<file path="src/rtl/lfu_pkg.sv">
// lfu_pkg: shared types and constants for the LFU replacement controller.
//   state_e   : controller FSM states
//   CNT_W_DEF : default usage-counter width
//   CNT_MAX   : saturation value of a default-width counter
//   key_t     : scan key {valid, cnt}; invalid ways sort below every valid way
package lfu_pkg;

   typedef enum logic [1:0] {
      IDLE,
      SCAN,
      GRANT,
      AGE
   } state_e;

   localparam int unsigned CNT_W_DEF = 8;
   localparam logic [CNT_W_DEF-1:0] CNT_MAX = '1;

   typedef struct packed {
      logic                 vld;
      logic [CNT_W_DEF-1:0] cnt;
   } key_t;

endpackage

</file>
<file path="src/rtl/lfu_repl_ctrl_if.sv">
// lfu_repl_ctrl_if: access/invalidate and victim handshake bundle.
//   master : tag-lookup stage + line-fill engine side (drives requests, vict_ready)
//   slave  : replacement controller side (drives acc_ready, vict_valid, vict_way)
interface lfu_repl_ctrl_if #(
   parameter int unsigned SIZE  = 4,
   parameter int unsigned WAY_W = $clog2(SIZE)
);

   logic             acc_valid;
   logic             acc_ready;
   logic             acc_hit;
   logic [WAY_W-1:0] acc_way;
   logic             inv_valid;
   logic [WAY_W-1:0] inv_way;
   logic             vict_valid;
   logic [WAY_W-1:0] vict_way;
   logic             vict_ready;

   modport master (
      output acc_valid, acc_hit, acc_way, inv_valid, inv_way, vict_ready,
      input  acc_ready, vict_valid, vict_way
   );

   modport slave (
      input  acc_valid, acc_hit, acc_way, inv_valid, inv_way, vict_ready,
      output acc_ready, vict_valid, vict_way
   );

endinterface

</file>
<file path="src/rtl/lfu_cnt_bank.sv">
// lfu_cnt_bank: per-way usage counters and valid bits.
//   inc_i/inc_way_i   : saturating increment (ignored on an invalid way)
//   fill_i/fill_way_i : cnt = 0, valid = 1
//   inv_i/inv_way_i   : cnt = 0, valid = 0 (wins over inc on the same way)
//   age_i             : halve every counter
//   rd_way_i          : scan read port -> rd_cnt_o, rd_vld_o
//   dbg_way_i         : debug read port -> dbg_cnt_o, dbg_vld_o
//   inc_sat_o         : the increment at inc_way_i would land on CNT_MAX
module lfu_cnt_bank #(
   parameter int unsigned SIZE  = 4,
   parameter int unsigned CNT_W = 8,
   parameter int unsigned WAY_W = $clog2(SIZE)
) (
   input  logic             clk,
   input  logic             rst_n,
   input  logic             inc_i,
   input  logic [WAY_W-1:0] inc_way_i,
   input  logic             fill_i,
   input  logic [WAY_W-1:0] fill_way_i,
   input  logic             inv_i,
   input  logic [WAY_W-1:0] inv_way_i,
   input  logic             age_i,
   input  logic [WAY_W-1:0] rd_way_i,
   output logic [CNT_W-1:0] rd_cnt_o,
   output logic             rd_vld_o,
   input  logic [WAY_W-1:0] dbg_way_i,
   output logic [CNT_W-1:0] dbg_cnt_o,
   output logic             dbg_vld_o,
   output logic             inc_sat_o
);

   localparam logic [CNT_W-1:0] MAX_L = '1;

   logic [CNT_W-1:0] cnt_q [SIZE];
   logic [CNT_W-1:0] cnt_d [SIZE];
   logic [SIZE-1:0]  vld_q, vld_d;

   always_comb begin
      cnt_d = cnt_q;
      vld_d = vld_q;
      for (int unsigned w = 0; w < SIZE; w++) begin
         if (age_i) begin
            cnt_d[w] = cnt_q[w] >> 1;
         end else if (inv_i && inv_way_i == WAY_W'(w)) begin
            cnt_d[w] = '0;
            vld_d[w] = 1'b0;
         end else if (fill_i && fill_way_i == WAY_W'(w)) begin
            cnt_d[w] = '0;
            vld_d[w] = 1'b1;
         end else if (inc_i && inc_way_i == WAY_W'(w) && vld_q[w] && cnt_q[w] != MAX_L) begin
            cnt_d[w] = cnt_q[w] + 1'b1;
         end
      end
   end

   always_ff @(posedge clk or negedge rst_n) begin
      if (!rst_n) begin
         for (int unsigned w = 0; w < SIZE; w++) cnt_q[w] <= '0;
         vld_q <= '0;
      end else begin
         cnt_q <= cnt_d;
         vld_q <= vld_d;
      end
   end

   // Independent of inc_i so the controller can gate it without a comb loop.
   assign inc_sat_o = vld_q[inc_way_i] && (cnt_q[inc_way_i] >= MAX_L - 1'b1)
                      && !(inv_i && inv_way_i == inc_way_i);

   assign rd_cnt_o  = cnt_q[rd_way_i];
   assign rd_vld_o  = vld_q[rd_way_i];
   assign dbg_cnt_o = cnt_q[dbg_way_i];
   assign dbg_vld_o = vld_q[dbg_way_i];

endmodule

</file>
<file path="src/rtl/lfu_repl_ctrl.sv">
// lfu_repl_ctrl: LFU replacement controller for a small fully-associative cache.
//   clk, rst_n : clock, asynchronous active-low reset
//   bus        : access/invalidate requests in, victim offer out (slave modport)
//   busy       : controller is not in IDLE
//   dbg_way    : debug read index -> dbg_cnt / dbg_vld (combinational)
// A miss scans one way per cycle in ascending order, keeping the smallest
// {valid, cnt} key (strict compare, so ties keep the lower index), then holds
// the victim on the handshake until the fill engine takes it.
module lfu_repl_ctrl
   import lfu_pkg::*;
#(
   parameter int unsigned SIZE  = 4,
   parameter int unsigned CNT_W = lfu_pkg::CNT_W_DEF,
   parameter int unsigned WAY_W = $clog2(SIZE)
) (
   input  logic             clk,
   input  logic             rst_n,
   lfu_repl_ctrl_if.slave   bus,
   output logic             busy,
   input  logic [WAY_W-1:0] dbg_way,
   output logic [CNT_W-1:0] dbg_cnt,
   output logic             dbg_vld
);

   localparam logic [WAY_W-1:0] LAST_WAY = WAY_W'(SIZE - 1);

   state_e           state_q, state_d;
   logic [WAY_W-1:0] idx_q, idx_d;
   logic [CNT_W:0]   best_key_q, best_key_d;
   logic [WAY_W-1:0] best_way_q, best_way_d;

   logic             idle;
   logic             inc, fill, inv, age, inc_sat;
   logic [CNT_W-1:0] rd_cnt;
   logic             rd_vld;

   assign idle = (state_q == IDLE);
   assign inc  = idle && bus.acc_valid && bus.acc_hit;
   assign inv  = idle && bus.inv_valid;
   assign fill = (state_q == GRANT) && bus.vict_ready;
   assign age  = (state_q == AGE);

   lfu_cnt_bank #(
      .SIZE  (SIZE),
      .CNT_W (CNT_W),
      .WAY_W (WAY_W)
   ) u_bank (
      .clk        (clk),
      .rst_n      (rst_n),
      .inc_i      (inc),
      .inc_way_i  (bus.acc_way),
      .fill_i     (fill),
      .fill_way_i (best_way_q),
      .inv_i      (inv),
      .inv_way_i  (bus.inv_way),
      .age_i      (age),
      .rd_way_i   (idx_q),
      .rd_cnt_o   (rd_cnt),
      .rd_vld_o   (rd_vld),
      .dbg_way_i  (dbg_way),
      .dbg_cnt_o  (dbg_cnt),
      .dbg_vld_o  (dbg_vld),
      .inc_sat_o  (inc_sat)
   );

   always_comb begin
      state_d    = state_q;
      idx_d      = idx_q;
      best_key_d = best_key_q;
      best_way_d = best_way_q;
      unique case (state_q)
         IDLE: begin
            if (bus.acc_valid) begin
               if (bus.acc_hit) begin
                  if (inc_sat) state_d = AGE;
               end else begin
                  state_d    = SCAN;
                  idx_d      = '0;
                  best_key_d = '1;
                  best_way_d = '0;
               end
            end
         end
         SCAN: begin
            if ({rd_vld, rd_cnt} < best_key_q) begin
               best_key_d = {rd_vld, rd_cnt};
               best_way_d = idx_q;
            end
            idx_d = idx_q + 1'b1;
            if (idx_q == LAST_WAY) state_d = GRANT;
         end
         GRANT: begin
            if (bus.vict_ready) state_d = IDLE;
         end
         AGE: begin
            state_d = IDLE;
         end
         default: state_d = IDLE;
      endcase
   end

   always_ff @(posedge clk or negedge rst_n) begin
      if (!rst_n) begin
         state_q    <= IDLE;
         idx_q      <= '0;
         best_key_q <= '1;
         best_way_q <= '0;
      end else begin
         state_q    <= state_d;
         idx_q      <= idx_d;
         best_key_q <= best_key_d;
         best_way_q <= best_way_d;
      end
   end

   assign bus.acc_ready  = idle;
   assign bus.vict_valid = (state_q == GRANT);
   assign bus.vict_way   = best_way_q;
   assign busy           = !idle;

endmodule

</file>
<file path="src/flat_wrapper.sv">
// flat-port wrapper written by rule: the top's interface ports become plain ports
module lfu_repl_ctrl_flat import lfu_pkg::*;
#(
   parameter int unsigned SIZE  = 4,
   parameter int unsigned CNT_W = lfu_pkg::CNT_W_DEF,
   parameter int unsigned WAY_W = $clog2(SIZE)
)
  (clk, rst_n, busy, dbg_way, dbg_cnt, dbg_vld, bus_acc_valid, bus_acc_hit, bus_acc_way, bus_inv_valid, bus_inv_way, bus_vict_ready, bus_acc_ready, bus_vict_valid, bus_vict_way);
  lfu_repl_ctrl_if #(.SIZE(SIZE), .WAY_W(WAY_W)) bus_i ();
  input  logic clk;
  input  logic rst_n;
  output logic busy;
  input  logic [WAY_W-1:0] dbg_way;
  output logic [CNT_W-1:0] dbg_cnt;
  output logic dbg_vld;
  input wire logic [$bits(bus_i.acc_valid)-1:0] bus_acc_valid;
  input wire logic [$bits(bus_i.acc_hit)-1:0] bus_acc_hit;
  input wire logic [$bits(bus_i.acc_way)-1:0] bus_acc_way;
  input wire logic [$bits(bus_i.inv_valid)-1:0] bus_inv_valid;
  input wire logic [$bits(bus_i.inv_way)-1:0] bus_inv_way;
  input wire logic [$bits(bus_i.vict_ready)-1:0] bus_vict_ready;
  output wire logic [$bits(bus_i.acc_ready)-1:0] bus_acc_ready;
  output wire logic [$bits(bus_i.vict_valid)-1:0] bus_vict_valid;
  output wire logic [$bits(bus_i.vict_way)-1:0] bus_vict_way;
  assign bus_i.acc_valid = bus_acc_valid;
  assign bus_i.acc_hit = bus_acc_hit;
  assign bus_i.acc_way = bus_acc_way;
  assign bus_i.inv_valid = bus_inv_valid;
  assign bus_i.inv_way = bus_inv_way;
  assign bus_i.vict_ready = bus_vict_ready;
  assign bus_acc_ready = bus_i.acc_ready;
  assign bus_vict_valid = bus_i.vict_valid;
  assign bus_vict_way = bus_i.vict_way;
  lfu_repl_ctrl #(.SIZE(SIZE), .CNT_W(CNT_W), .WAY_W(WAY_W)) u_core (.clk(clk), .rst_n(rst_n), .bus(bus_i), .busy(busy), .dbg_way(dbg_way), .dbg_cnt(dbg_cnt), .dbg_vld(dbg_vld));
endmodule
</file>
<file path="config.mk">
export PLATFORM = ihp-sg13g2
export DESIGN_NAME = lfu_repl_ctrl_flat
export DESIGN_NICKNAME = d
export VERILOG_FILES = /design/src/rtl/lfu_pkg.sv /design/src/rtl/lfu_repl_ctrl_if.sv /design/src/rtl/lfu_cnt_bank.sv /design/src/rtl/lfu_repl_ctrl.sv /design/src/flat_wrapper.sv
export SDC_FILE = /design/constraint.sdc
export NUM_CORES = 1
export LEC_CHECK = 0
export ABC_CLOCK_PERIOD_IN_PS = 1600
export BUFFER_PORTS_ARGS = -buffer_cell sg13g2_buf_1
export CORE_MARGIN = 30
export CORE_UTILIZATION = 56
export CTS_CLUSTER_DIAMETER = 200
export CTS_CLUSTER_SIZE = 7
export DETAILED_ROUTE_END_ITERATION = 8
export PLACE_DENSITY_LB_ADDON = 0.25
export RECOVER_POWER = 25
export SLEW_MARGIN = 20
export SYNTH_ARGS = -nofsm -noshare
export SYNTH_HDL_FRONTEND = slang
export SYNTH_SLANG_ARGS = --single-unit
</file>
<file path="constraint.sdc">
create_clock -name clk -period 1.6 [get_ports clk]
set_clock_uncertainty 0.1 [all_clocks]
set_input_delay 0.24 -clock clk [delete_from_list [all_inputs] [get_ports clk]]
set_output_delay 0.24 -clock clk [all_outputs]
set_load 0.005 [all_outputs]
</file>
-- After elaboration in Yosys (flattened, before gate mapping)
Cells that the tools add are included.
- output and inout bits: 14
- word-level logic and storage cells: 156
- register bits after elaboration: 51
- magnitude comparators: 8
- equality and inequality tests: 24
- reduce and logical (&&, ||, !) cells: 49
- bitwise logic cells: 4
- muxes and demuxes: 54
- add/subtract/negate cells: 5
- operators by type and width (operator ; number):
    $mux W8 ; 22
    $bmux W8 S2 ; 3
    $add A8 B1 Y8 const B ; 4
    $ne A8 B8 Y1 const B ; 4
    $logic_and A1 B1 Y1 ; 27
    $mux W9 ; 3
    $eq A2 B2 Y1 const B ; 9
    $pmux W9 S2 ; 1
    $mux W2 ; 8
    $reduce_bool A4 Y1 ; 4
    $mux W1 ; 11
    $reduce_bool A2 Y1 ; 5
    $ge A3 B3 Y1 const B ; 3
    $lt A2 B3 Y1 const B ; 3
    $lt A9 B9 Y1 ; 1
    $not A2 Y3 ; 3
    $eq A2 B1 Y1 const B ; 4
    $ge A8 B8 Y1 const B ; 1
    $logic_not A2 Y1 ; 4
    $pmux W2 S2 ; 2
    $pmux W2 S4 ; 1
    $reduce_and A2 Y1 ; 4
    $reduce_and A4 Y1 ; 2
    $bmux W1 S2 ; 3
    other kinds (8) ; 12

-- Logic depth before layout (Yosys ltp)
Gate-level depths: netlist of run 1.
- depth in word-level cells: 11
- mapped depth: 12
- gate-level depth less buffers: 9

-- Hierarchy
A second synthesis of run 1 with hierarchy kept.
- cells, all modules: 417
- area, all modules: 6404.1 um^2
- modules (own cells, without submodules) (module ; times used ; cells an instance ; area an instance (um^2) ; seq. area each (um^2)):
    lfu_cnt_bank ; 1 ; 315 ; 4881.9 ; 1763.6
    lfu_repl_ctrl ; 1 ; 102 ; 1522.2 ; 734.8

-- Worst setup path after synthesis of run 1
No wires, ideal clock.
- path type: reg-to-reg
- start point: register u_core.idx_q[0]
- end point: register u_core.best_key_q[0]
- required time: 1.381 ns
- stages on the path, launching flop included: 13
- setup slack: -0.124 ns
- clock period less this slack: 1.724 ns
- library setup time: 0.119 ns
- arrival: 1.505 ns
- cells stage by stage: dfrbpq_1 -> buf_16 -> mux4_1 -> or2_1 -> buf_4 -> nand4_1 -> and2_1 -> nand4_1 -> o21ai_1 -> nor2_2 -> a21o_1 -> buf_8 -> a21o_1
- longest elaborated chain between the ends: 7
- ends and longest elaborated chain (element ; line ; text):
    start, declared ; lfu_repl_ctrl.sv:28 ; logic [WAY_W-1:0] idx_q, idx_d;
    start signal, assigned ; lfu_repl_ctrl.sv:110 ; idx_q <= idx_d;
    $not A2 Y3 (implied by the code) ; lfu_cnt_bank.sv:70 ; assign rd_cnt_o = cnt_q[rd_way_i];
    $bmux W8 S2 ; lfu_cnt_bank.sv:70 ;
    $mux W8 (implied by the code) (2 in a row) ; lfu_cnt_bank.sv:70 ;
    $lt A9 B9 Y1 ; lfu_repl_ctrl.sv:85 ; if ({rd_vld, rd_cnt} < best_key_q) begin
    $ne A2 B1 Y1 (no source line) ; - ;
    $reduce_and A4 Y1 (no source line) ; - ;
    end signal, assigned ; lfu_repl_ctrl.sv:111 ; best_key_q <= best_key_d;
    end, declared ; lfu_repl_ctrl.sv:29 ; logic [CNT_W:0] best_key_q, best_key_d;
Parallel ways exist; a longest one is shown, timed or not. The select of a mux whose other input is x is not followed.
A chain may end at the register's enable or synchronous reset.

-- Worst setup path after layout of run 1
- start point: register u_core.idx_q[0]
- end point: register u_core.best_key_q[4]
Same word-level chain as after synthesis.

==> flow_summary.toml, run 1 <==
[run]
max_cap_viol_count = 0

[cts]
clk_pin_slew_ps = 50
cts_tree = "built"
cts-root-buf = "buf_4"
htree_levels = 3
clock_path_buffers = 2
clk_latency_ps = 230
cts_made_buffers = 9
hold_buffers = 0
cts_sinks = 51

[route]
wirelength_metal2_mm = 7.025
vias_per_cell = 6.608
wire_per_inst_um = 26.14
num_vias = 3707
wl_mm = 14.66
ant_nets = 0
first_iter_violations = 276
drtPass1Iterations = 4
dr_wl_metal4_mm = 1.010
metal3WireLength_mm = 6.626
drc = 0

[final_layout]
final_core_util_pct = 63.58
num_antenna_cells = 0
post_layout_nonfiller_instances = 561
fin_nets = 570
drive_gt1_share_pct = 12.30
syn2layout_area_growth_pct = 12.56

[outcome]
violations = "negative setup slack"
outcome = "finished with violations"

[die]
num_rows = 29
taps = 0
die_y_um = 170.0
fp.dieArea_um2 = 28900
core-area_um2 = 12000
die_w_um = 170.0
ios = 26
start_util_pct = 56.49

[timing]
setup_tns_ps = -1634
tightest_slew_ps = 357.0
rsz0062_at_grt = "yes"
min_period_over_period_pct = 109.7
setup_viol_count_final = 11
hold_violations = 0
slew-limit-headroom_pct = 85.76
fin_ws_ps = -155.5
slew_violations = 0
fmax_ghz = 0.5696
finalCriticalPeriod_ps = 1756
drv_fanout = 0

[worst_setup_path]
endpoint_kind = "flip-flop"
worstPathArrival_ps = 1770
crit_fanout = 5
worst-setup-path-type = "flip-flop to flip-flop"
critPathLaunchType = "flip-flop"
crit_required_ps = 1620

[logic_synthesis]
synth_top_area_share_pct = 36.87
synth.distinct_cells = 33
synth-seq-cells = 51
syn-cell-area_um2 = 6777
ys.flop_type = "dfrbpq_1"
syn_inst = 457
synth_area_leaders = "dfrbpq_1, mux4_1, nand2_1, a21oi_1, o21ai_1"
syn-num-nets = 469
ys_top_cells_by_count = "nand2_1, dfrbpq_1, a21oi_1, o21ai_1, nor2_1"
ys_warn_count = 1
yosysSeqAreaShare_pct = 36.87
syn_area_per_cell_um2 = 14.83
synth.most_common_cell = "nand2_1"
synth_top_area_cell = "dfrbpq_1"

[place]
place_ws_ps = -182.9
gp_congestion = 0.5223
portBuffers = 25
dp_hpwl_mm = 11.69
placedCellCount = 537

[min_path]
hold_path_class = "primary input to flip-flop"

[pwr]
peakVddDrop_v = 0.01045
total_power_mw = 5.293
p_per_area_nw_per_um2 = 693.9
total_leakage_power_nw = 310.8

[global_routing]
grt_usage_pct = 6.805
grt_pass1_vias = 3469
grt_max_degree = 9
antenna_found_initial = 0
grt_pass1_wl_mm = 22.55
overflow = 0
[critical path, stage by stage (launching register included)]
cell and delay, ps:
dfrbpq_2 250, mux4_1 260, or2_1 140, buf_2 90, nand3_1 50, nand4_1 150
buf_1 110, a21oi_2 90, a21oi_2 130, buf_2 120, nor3_2 70, a21o_1 90
[state kept, by name (all words and copies together) (netlist names)]
signal	cells
u_core.u_bank.cnt_q	32
u_core.bus.vict_way	2
u_core.state_q	2
u_core.idx_q	2
u_core.u_bank.vld_q	4
u_core.best_key_q	9
[power by group]
part	internal [mW]	total, mW	switching, mW
clock	0.217	0.501	0.284
combinational	1.09	2.31	1.22
sequential	2.25	2.48	0.228
total	3.56	5.29	1.73
[layout make-up]
cell class,instances,area [um^2]
multi-input combinational,337,3703
inverter,25,141.5
fill,632,4369
clock inverter,5,27.22
sequential,51,2502
clock buffer,9,130.6
timing repair buffer,134,1123
[path summary, 6_finish.rpt]
kind / cells after the start / startpoint / slack [ps] / endpoint
max: 11 / u_core.idx_q[0]$_DFFE_PN0P_ / -160 / u_core.best_key_q[4]$_DFFE_PN1P_
max reg2reg: 11 / u_core.idx_q[0]$_DFFE_PN0P_ / -160 / u_core.best_key_q[4]$_DFFE_PN1P_
min in group asynchronous: 1 / rst_n / 260 / u_core.u_bank.cnt_q[12]$_DFFE_PN0P_
max in group asynchronous: 3 / rst_n / 640 / u_core.bus.vict_way[1]$_DFFE_PN0P_
min reg2reg: 2 / u_core.best_key_q[8]$_DFFE_PN1P_ / 210 / u_core.best_key_q[8]$_DFFE_PN1P_
min: 2 / bus_inv_way[1] / 140 / u_core.u_bank.vld_q[2]$_DFFE_PN0P_
[cells in the final DEF, fill, tap and decap left out, types with 9 or more instances in the layout]
cell type,netlist,layout
nor2_1,34,33
nand3_1,18,18
dfrbpq_1,51,49
nor3_2,7,13
nand4_1,19,19
buf_1,24,102
a21oi_1,42,39
buf_2,7,25
and2_1,14,14
a21o_1,14,14
nand2b_1,9,9
inv_1,23,27
nor3_1,19,13
mux4_1,16,16
o21ai_1,40,40
nand2_1,55,54
buf_4,7,10
a22oi_1,17,17
[cells by family (layout without fill, tap and decap cells)]
kind of cell              count (synthesis)  in the layout  synth area share (%)
and+or+nand+nor                         197            197                 25.65
xor gates and xnor gates                  2              2                0.4284
AOI/OAI and AO/OA                       116            116                 16.97
DFF                                      51             51                 36.87
muxes                                    22             22                 10.60
buffers and inverters                    69            173                 9.479
[what timing repair did]
action	in CTS	in global routing
pin swaps	11	14
endpoints found under the setup margin	11	35
setup buffers	3	7
resized for setup	11	27
[per-layer routing]
layer / up-vias / global-route usage [%] / share of wire [%]
Metal5: - / 0 / 0
Metal4: 0 / 0.2651 / 6.9
Metal3: 150 / 10.84 / 45
Metal2: 1691 / 16.79 / 48
Metal1: 1866 / - / -
[stage by stage]
| step | cell area (um^2) | hold WS (ps) |
|---|---|---|
| global route | 7628 | 130.0 |
| global placement | 7238 | 189.3 |
| floorplan | 6800 | 177.2 |
| CTS | 7468 | 125.5 |
| finish | 7628 | 140.6 |
| detailed placement | 7238 | 196.3 |
No activity file was read; power rests on OpenSTA's default activity.
==> run 2: changes to the inputs <==
--- a/config.mk
+++ b/config.mk
@@ -18,3 +18,4 @@
 export SYNTH_ARGS = -nofsm -noshare
 export SYNTH_HDL_FRONTEND = slang
 export SYNTH_SLANG_ARGS = --single-unit
+export TNS_END_PERCENT = 10
==> flow_summary.toml, run 2 (synthesis gave the netlist of run 1 again) <==
[global_routing]
antenna_found_initial = 0
grt_pass1_vias = 3544
globalRoute.busiestLayer = "Metal2"
grt_max_degree = 9
grt.metal3_usage_pct = 10.84
grt_pass1_wl_mm = 22.78
metal2_usage_pct = 17.42
grt_usage_pct = 6.925
gr-usage-metal4_pct = 0.1871
overflow = 0

[route]
wl_mm = 14.61
wire_per_inst_um = 26.47
drc = 0
ant_nets = 0
first_iter_violations = 387
num_vias = 3741
drtPass1Iterations = 4
vias_per_cell = 6.777

[final_layout]
fin_nets = 561
multiInputGateArea_um2 = 3656
num_antenna_cells = 0
syn2layout_area_growth_pct = 9.906
seq_area_um2 = 2504
drive_gt1_share_pct = 9.420
reg_top3 = "u_core.u_bank.cnt_q: 32 flops, u_core.best_key_q: 9 flops, u_core.u_bank.vld_q: 4 flops"
fillers = 661
final_common_cell = "buf_1"
top_register = "u_core.u_bank.cnt_q"
final_cell_mix = "buf_1, nand2_1, dfrbpq_1, o21ai_1, a21oi_1"
largest_reg_flops = 32
final_area_um2 = 7448

[timing]
finalCriticalPeriod_ps = 1845
setup_viol_count_final = 11
slew-limit-headroom_pct = 86.49
hold_violations = 0
fmax_ghz = 0.5419
slew_violations = 0
rsz0062_at_grt = "yes"
tightest_slew_ps = 338.8
min_period_over_period_pct = 115.3
drv_fanout = 0
fin_ws_ps = -245.3

[pwr]
total_leakage_power_nw = 316.8
peakVddDrop_v = 0.008631
p_per_area_nw_per_um2 = 691.1

[cts]
htree_levels = 3
clock_path_buffers = 2
hold_buffers = 0
cts_tree = "built"
cts_sinks = 51
clk_pin_slew_ps = 50
clk_latency_ps = 240
cts_made_buffers = 9
cts-root-buf = "buf_4"

[place]
gp_congestion = 0.5181
portBuffers = 25
dpl_cell_area_um2 = 7218
dp_hpwl_mm = 11.73
place_ws_ps = -249.9

[worst_setup_path]
startpoint = "u_core.idx_q[0]$_DFFE_PN0P_"
critPathLaunchType = "flip-flop"
r2r_end = "u_core.best_key_q[1]$_DFFE_PN1P_"
crit_fanout = 8
r2r-start = "u_core.idx_q[0]$_DFFE_PN0P_"
rrSetupSlack_ps = -250
r2r_cells = 10
cp-endpoint = "u_core.best_key_q[1]$_DFFE_PN1P_"
crit_required_ps = 1630
worst-setup-path-type = "flip-flop to flip-flop"
endpoint_kind = "flip-flop"
worstPathArrival_ps = 1870

[outcome]
violations = "negative setup slack"
outcome = "finished with violations"

[die]
fp.dieArea_um2 = 28900
start_util_pct = 56.49
ios = 26
core-area_um2 = 12000
num_rows = 29
taps = 0
die_y_um = 170.0
die_w_um = 170.0

[min_path]
hold_path_class = "primary input to flip-flop"

[run]
max_cap_viol_count = 0
run 2: changes by cell type in the layout (fill, tap and decap cells not counted), sizes merged:
cell / before / now
buf: 143 / 134
run 2: metrics by stage:
| step | power, mW | std cells | TNS (ps) | util [%] | hold WS [ps] |
|---|---|---|---|---|---|
| final | 5.147 | 552 | -2517 | 62.08 | 135.9 |
| after global placement | 4.542 | 535 | -1644 | 60.16 | 193.5 |
| after CTS | 5.117 | 551 | -2222 | 61.63 | 115.0 |
| after floorplan | 4.123 | 457 | -690.5 | - | 177.2 |
| after detailed placement | 4.604 | 535 | -2514 | 60.16 | 201.4 |
| after global routing | 5.438 | 552 | -3467 | 62.08 | 119.5 |
run 2: worst min-delay path by stage:
stage,from,depth (start not counted),endpoint,slack [ps]
finish,bus_inv_way[1],2,u_core.u_bank.vld_q[2]$_DFFE_PN0P_,140
global route,bus_inv_way[1],2,u_core.u_bank.vld_q[2]$_DFFE_PN0P_,120
CTS,bus_inv_way[1],2,u_core.u_bank.vld_q[2]$_DFFE_PN0P_,120
detailed placement,u_core.best_key_q[8]$_DFFE_PN1P_,2,u_core.best_key_q[8]$_DFFE_PN1P_,200
global placement,u_core.best_key_q[8]$_DFFE_PN1P_,2,u_core.best_key_q[8]$_DFFE_PN1P_,190
floorplan,u_core.best_key_q[8]$_DFFE_PN1P_,2,u_core.best_key_q[8]$_DFFE_PN1P_,180
run 2: power breakdown:
group          switching, mW  internal (mW)  total, mW
Combinational           1.18          0.993       2.18
Sequential             0.210           2.26       2.47
Clock                  0.288          0.217      0.506
Total                   1.68           3.47       5.15
run 2: critical path, cell delays in order (launching register included):
cell,delay [ps]
dfrbpq_2,240
buf_1,120
mux4_1,300
and2_1,100
nand4_1,50
nand4_1,180
o21ai_1,220
nor2_2,80
a21o_1,140
buf_4,100
a21o_1,120
run 2: final cells by class:
class,count,area share [%]
Timing Repair Buffer,125,13.30
Inverter,25,1.876
Sequential cell,51,33.62
Clock inverter,5,0.3654
Multi-Input combinational cell,337,49.09
Clock buffer,9,1.754
run 2: what timing repair did:
item | in CTS | in global routing
gates resized for setup | 2 | 14
setup buffers | 2 | 1
pin swaps | 6 | 7
endpoints found under the setup margin | 11 | 33
endpoints found under the hold margin | 0 | 0
run 2: layer usage:
| metal | wire length [um] | part of all wire [%] | up-vias |
|---|---|---|---|
| Metal5 | 32 | 0.22 | - |
| Metal4 | 1042 | 7.1 | 6 |
| Metal3 | 6695 | 46 | 187 |
| Metal2 | 6841 | 47 | 1693 |
| Metal1 | - | - | 1855 |
==> run 3: changes to the inputs <==
--- a/config.mk
+++ b/config.mk
@@ -8,7 +8,7 @@
 export ABC_CLOCK_PERIOD_IN_PS = 1600
 export BUFFER_PORTS_ARGS = -buffer_cell sg13g2_buf_1
 export CORE_MARGIN = 30
-export CORE_UTILIZATION = 56
+export CORE_UTILIZATION = 55
 export CTS_CLUSTER_DIAMETER = 200
 export CTS_CLUSTER_SIZE = 7
 export DETAILED_ROUTE_END_ITERATION = 8
@@ -17,5 +17,6 @@
 export SLEW_MARGIN = 20
 export SYNTH_ARGS = -nofsm -noshare
 export SYNTH_HDL_FRONTEND = slang
+export SYNTH_HIERARCHICAL = 1
 export SYNTH_SLANG_ARGS = --single-unit
 export TNS_END_PERCENT = 10
==> flow_summary.toml, run 3 <==
[cts]
clk_pin_slew_ps = 50
cts-root-buf = "buf_4"
htree_levels = 3
cts_sinks = 51
clk_latency_ps = 240
hold_buffers = 0
clock_path_buffers = 2
cts_tree = "built"
cts_made_buffers = 9

[outcome]
outcome = "finished with violations"
violations = "negative setup slack"

[die]
ios = 26
die_w_um = 167.9
start_util_pct = 56.28
die_y_um = 167.9
fp.dieArea_um2 = 28190
taps = 0
core-area_um2 = 11380
num_rows = 28

[min_path]
hold_depth = 3
hold_path_class = "primary input to flip-flop"

[place]
dp_hpwl_mm = 11.35
gp_congestion = 0.5264
portBuffers = 25
place_ws_ps = -25.71
placedCellCount = 483

[final_layout]
top_register = "u_core/u_bank/cnt_q"
drive_gt1_share_pct = 8.055
syn2layout_area_growth_pct = 12.27
num_antenna_cells = 0
fin_nets = 518
largest_reg_flops = 32
post_layout_nonfiller_instances = 509
final_cell_mix = "buf_1, o21ai_1, dfrbpq_1, nand2_1, a21oi_1"
fillers = 602
reg_top3 = "u_core/u_bank/cnt_q: 32 flops, u_core/best_key_q: 9 flops, u_core/u_bank/vld_q: 4 flops"
final_common_cell = "buf_1"

[logic_synthesis]
syn-cell-area_um2 = 6405
synth-seq-cells = 51
ys.flop_type = "dfrbpq_1"
synth_top_area_cell = "dfrbpq_1"
ys_top_cells_by_count = "o21ai_1, dfrbpq_1, nand2_1, a21oi_1, nor2_1"
synth_top_area_share_pct = 39.01
synth_area_leaders = "dfrbpq_1, mux4_1, o21ai_1, a21oi_1, nand2_1"
synth.distinct_cells = 34
yosysSeqAreaShare_pct = 39.01
syn_inst = 417
syn-num-nets = 429
synth.most_common_cell = "o21ai_1"
syn_area_per_cell_um2 = 15.36
ys_warn_count = 5

[pwr]
peakVddDrop_v = 0.01351
p_per_area_nw_per_um2 = 736.1
combPwrFrac_pct = 42.2
p_int_mw = 3.521
swShare_pct = 33.48
p_seq_share_pct = 48.2
total_leakage_power_nw = 294.7
total_power_mw = 5.293
pwr-share-clk_pct = 9.6
p_switching_mw = 1.772

[worst_setup_path]
endpoint_kind = "flip-flop"
r2r_cells = 11
rrSetupSlack_ps = -20
crit_required_ps = 1610
worst-setup-path-type = "flip-flop to flip-flop"
crit_fanout = 7
critPathLaunchType = "flip-flop"
worstPathArrival_ps = 1630

[timing]
finalCriticalPeriod_ps = 1618
holdWs_ps = 106.7
min_period_over_period_pct = 101.2
hold_violations = 0
setup_tns_ps = -31.37
slew-limit-headroom_pct = 88.77
slew_violations = 0
setup_viol_count_final = 5
fin_ws_ps = -18.45
drv_fanout = 0
fmax_ghz = 0.6179
tightest_slew_ps = 281.7
rsz0062_at_grt = "yes"

[route]
wl_mm = 14.46
first_iter_violations = 230
wire_per_inst_um = 28.41
drc = 0
num_vias = 3583
ant_nets = 0
drtPass1Iterations = 4
vias_per_cell = 7.039

[global_routing]
overflow = 0
grt_max_degree = 9
grt_usage_pct = 6.853
grt_pass1_vias = 3368
grt_pass1_wl_mm = 22.33
antenna_found_initial = 0

[run]
max_cap_viol_count = 0
==> run 3: cell count changes in the layout (fill, tap and decap cells not counted), sizes merged, moves of 4 or more <==
cell / change
nor2b: +7
nor3: -11
nand4: -6
o21ai: +25
a21o: -13
a21oi: -8
nand3b: +4
nand2: -22
and3: +7
buf: -23
==> run 3: cell families after synthesis <==
group                     count (synthesis)  share of synthesized area (%)
buffers and inverters                    46                          5.723
AOI/OAI and AO/OA                       125                          18.83
and+or+nand+nor                         171                          24.20
xor gates and xnor gates                  3                         0.6800
muxes                                    21                          11.56
DFF                                      51                          39.01
==> run 3: routing by layer <==
layer / wire (um) / share of wire (%) / vias up / track usage, %
Metal5: 0 / 0 / - / 0
Metal4: 1029 / 7.1 / 0 / 0.2680
Metal3: 6248 / 43 / 193 / 10.47
Metal2: 7184 / 50 / 1633 / 17.48
Metal1: - / - / 1757 / -
==> run 3: final timing paths <==
path / from / endpoint
setup / recovery: u_core/idx_q[1]$_DFFE_PN0P_ / u_core/best_key_q[4]$_DFFE_PN1P_
hold / removal: bus_acc_valid / u_core/state_q[0]$_DFFE_PN0P_
setup reg to reg: u_core/idx_q[1]$_DFFE_PN0P_ / u_core/best_key_q[4]$_DFFE_PN1P_
hold reg to reg: u_core/best_key_q[1]$_DFFE_PN1P_ / u_core/best_key_q[1]$_DFFE_PN1P_
max in group asynchronous: rst_n / u_core/idx_q[0]$_DFFE_PN0P_
min in group asynchronous: rst_n / u_core/best_key_q[3]$_DFFE_PN1P_
==> run 3: cell type report <==
class,count,area (um^2),share of cell area (%)
clock inverter,5,27.22,0.3785
clock buffer,9,130.6,1.817
inverter,22,121.6,1.691
sequential,51,2502,34.80
timing repair buffer,102,836.4,11.63
multi-input combinational,320,3573,49.68
==> run 3: power groups by stage <==
stage	registers, mW	clock network [mW]	logic (mW)
after floorplan	2.50	0	1.52
after global placement	2.55	0	2.05
after detailed placement	2.55	0	2.12
after CTS	2.54	0.516	2.16
after global routing	2.58	0.558	2.44
final	2.55	0.507	2.23
==> run 3: through the flow <==
step                util, %  area [um^2]
finish                63.19         7190
global route          63.19         7190
CTS                   62.40         7102
detailed placement    60.41         6875
global placement      60.41         6875
floorplan                 -         6407
==> run 3: critical path: stages, from the launching register on <==
cell	delay, ps
dfrbpq_2	200
buf_8	80
buf_16	70
mux4_1	230
buf_2	100
nor2_2	110
nor3_2	50
o21ai_1	100
a21o_1	130
nand3_1	110
buf_4	120
o21ai_1	90
==> run 3: repair_timing <==
item                       CTS  global route
setup endpoints to repair   11            25
hold endpoints to repair     0             0
setup buffers                4             8
gates resized for setup      6            10
pin swaps                    4             8
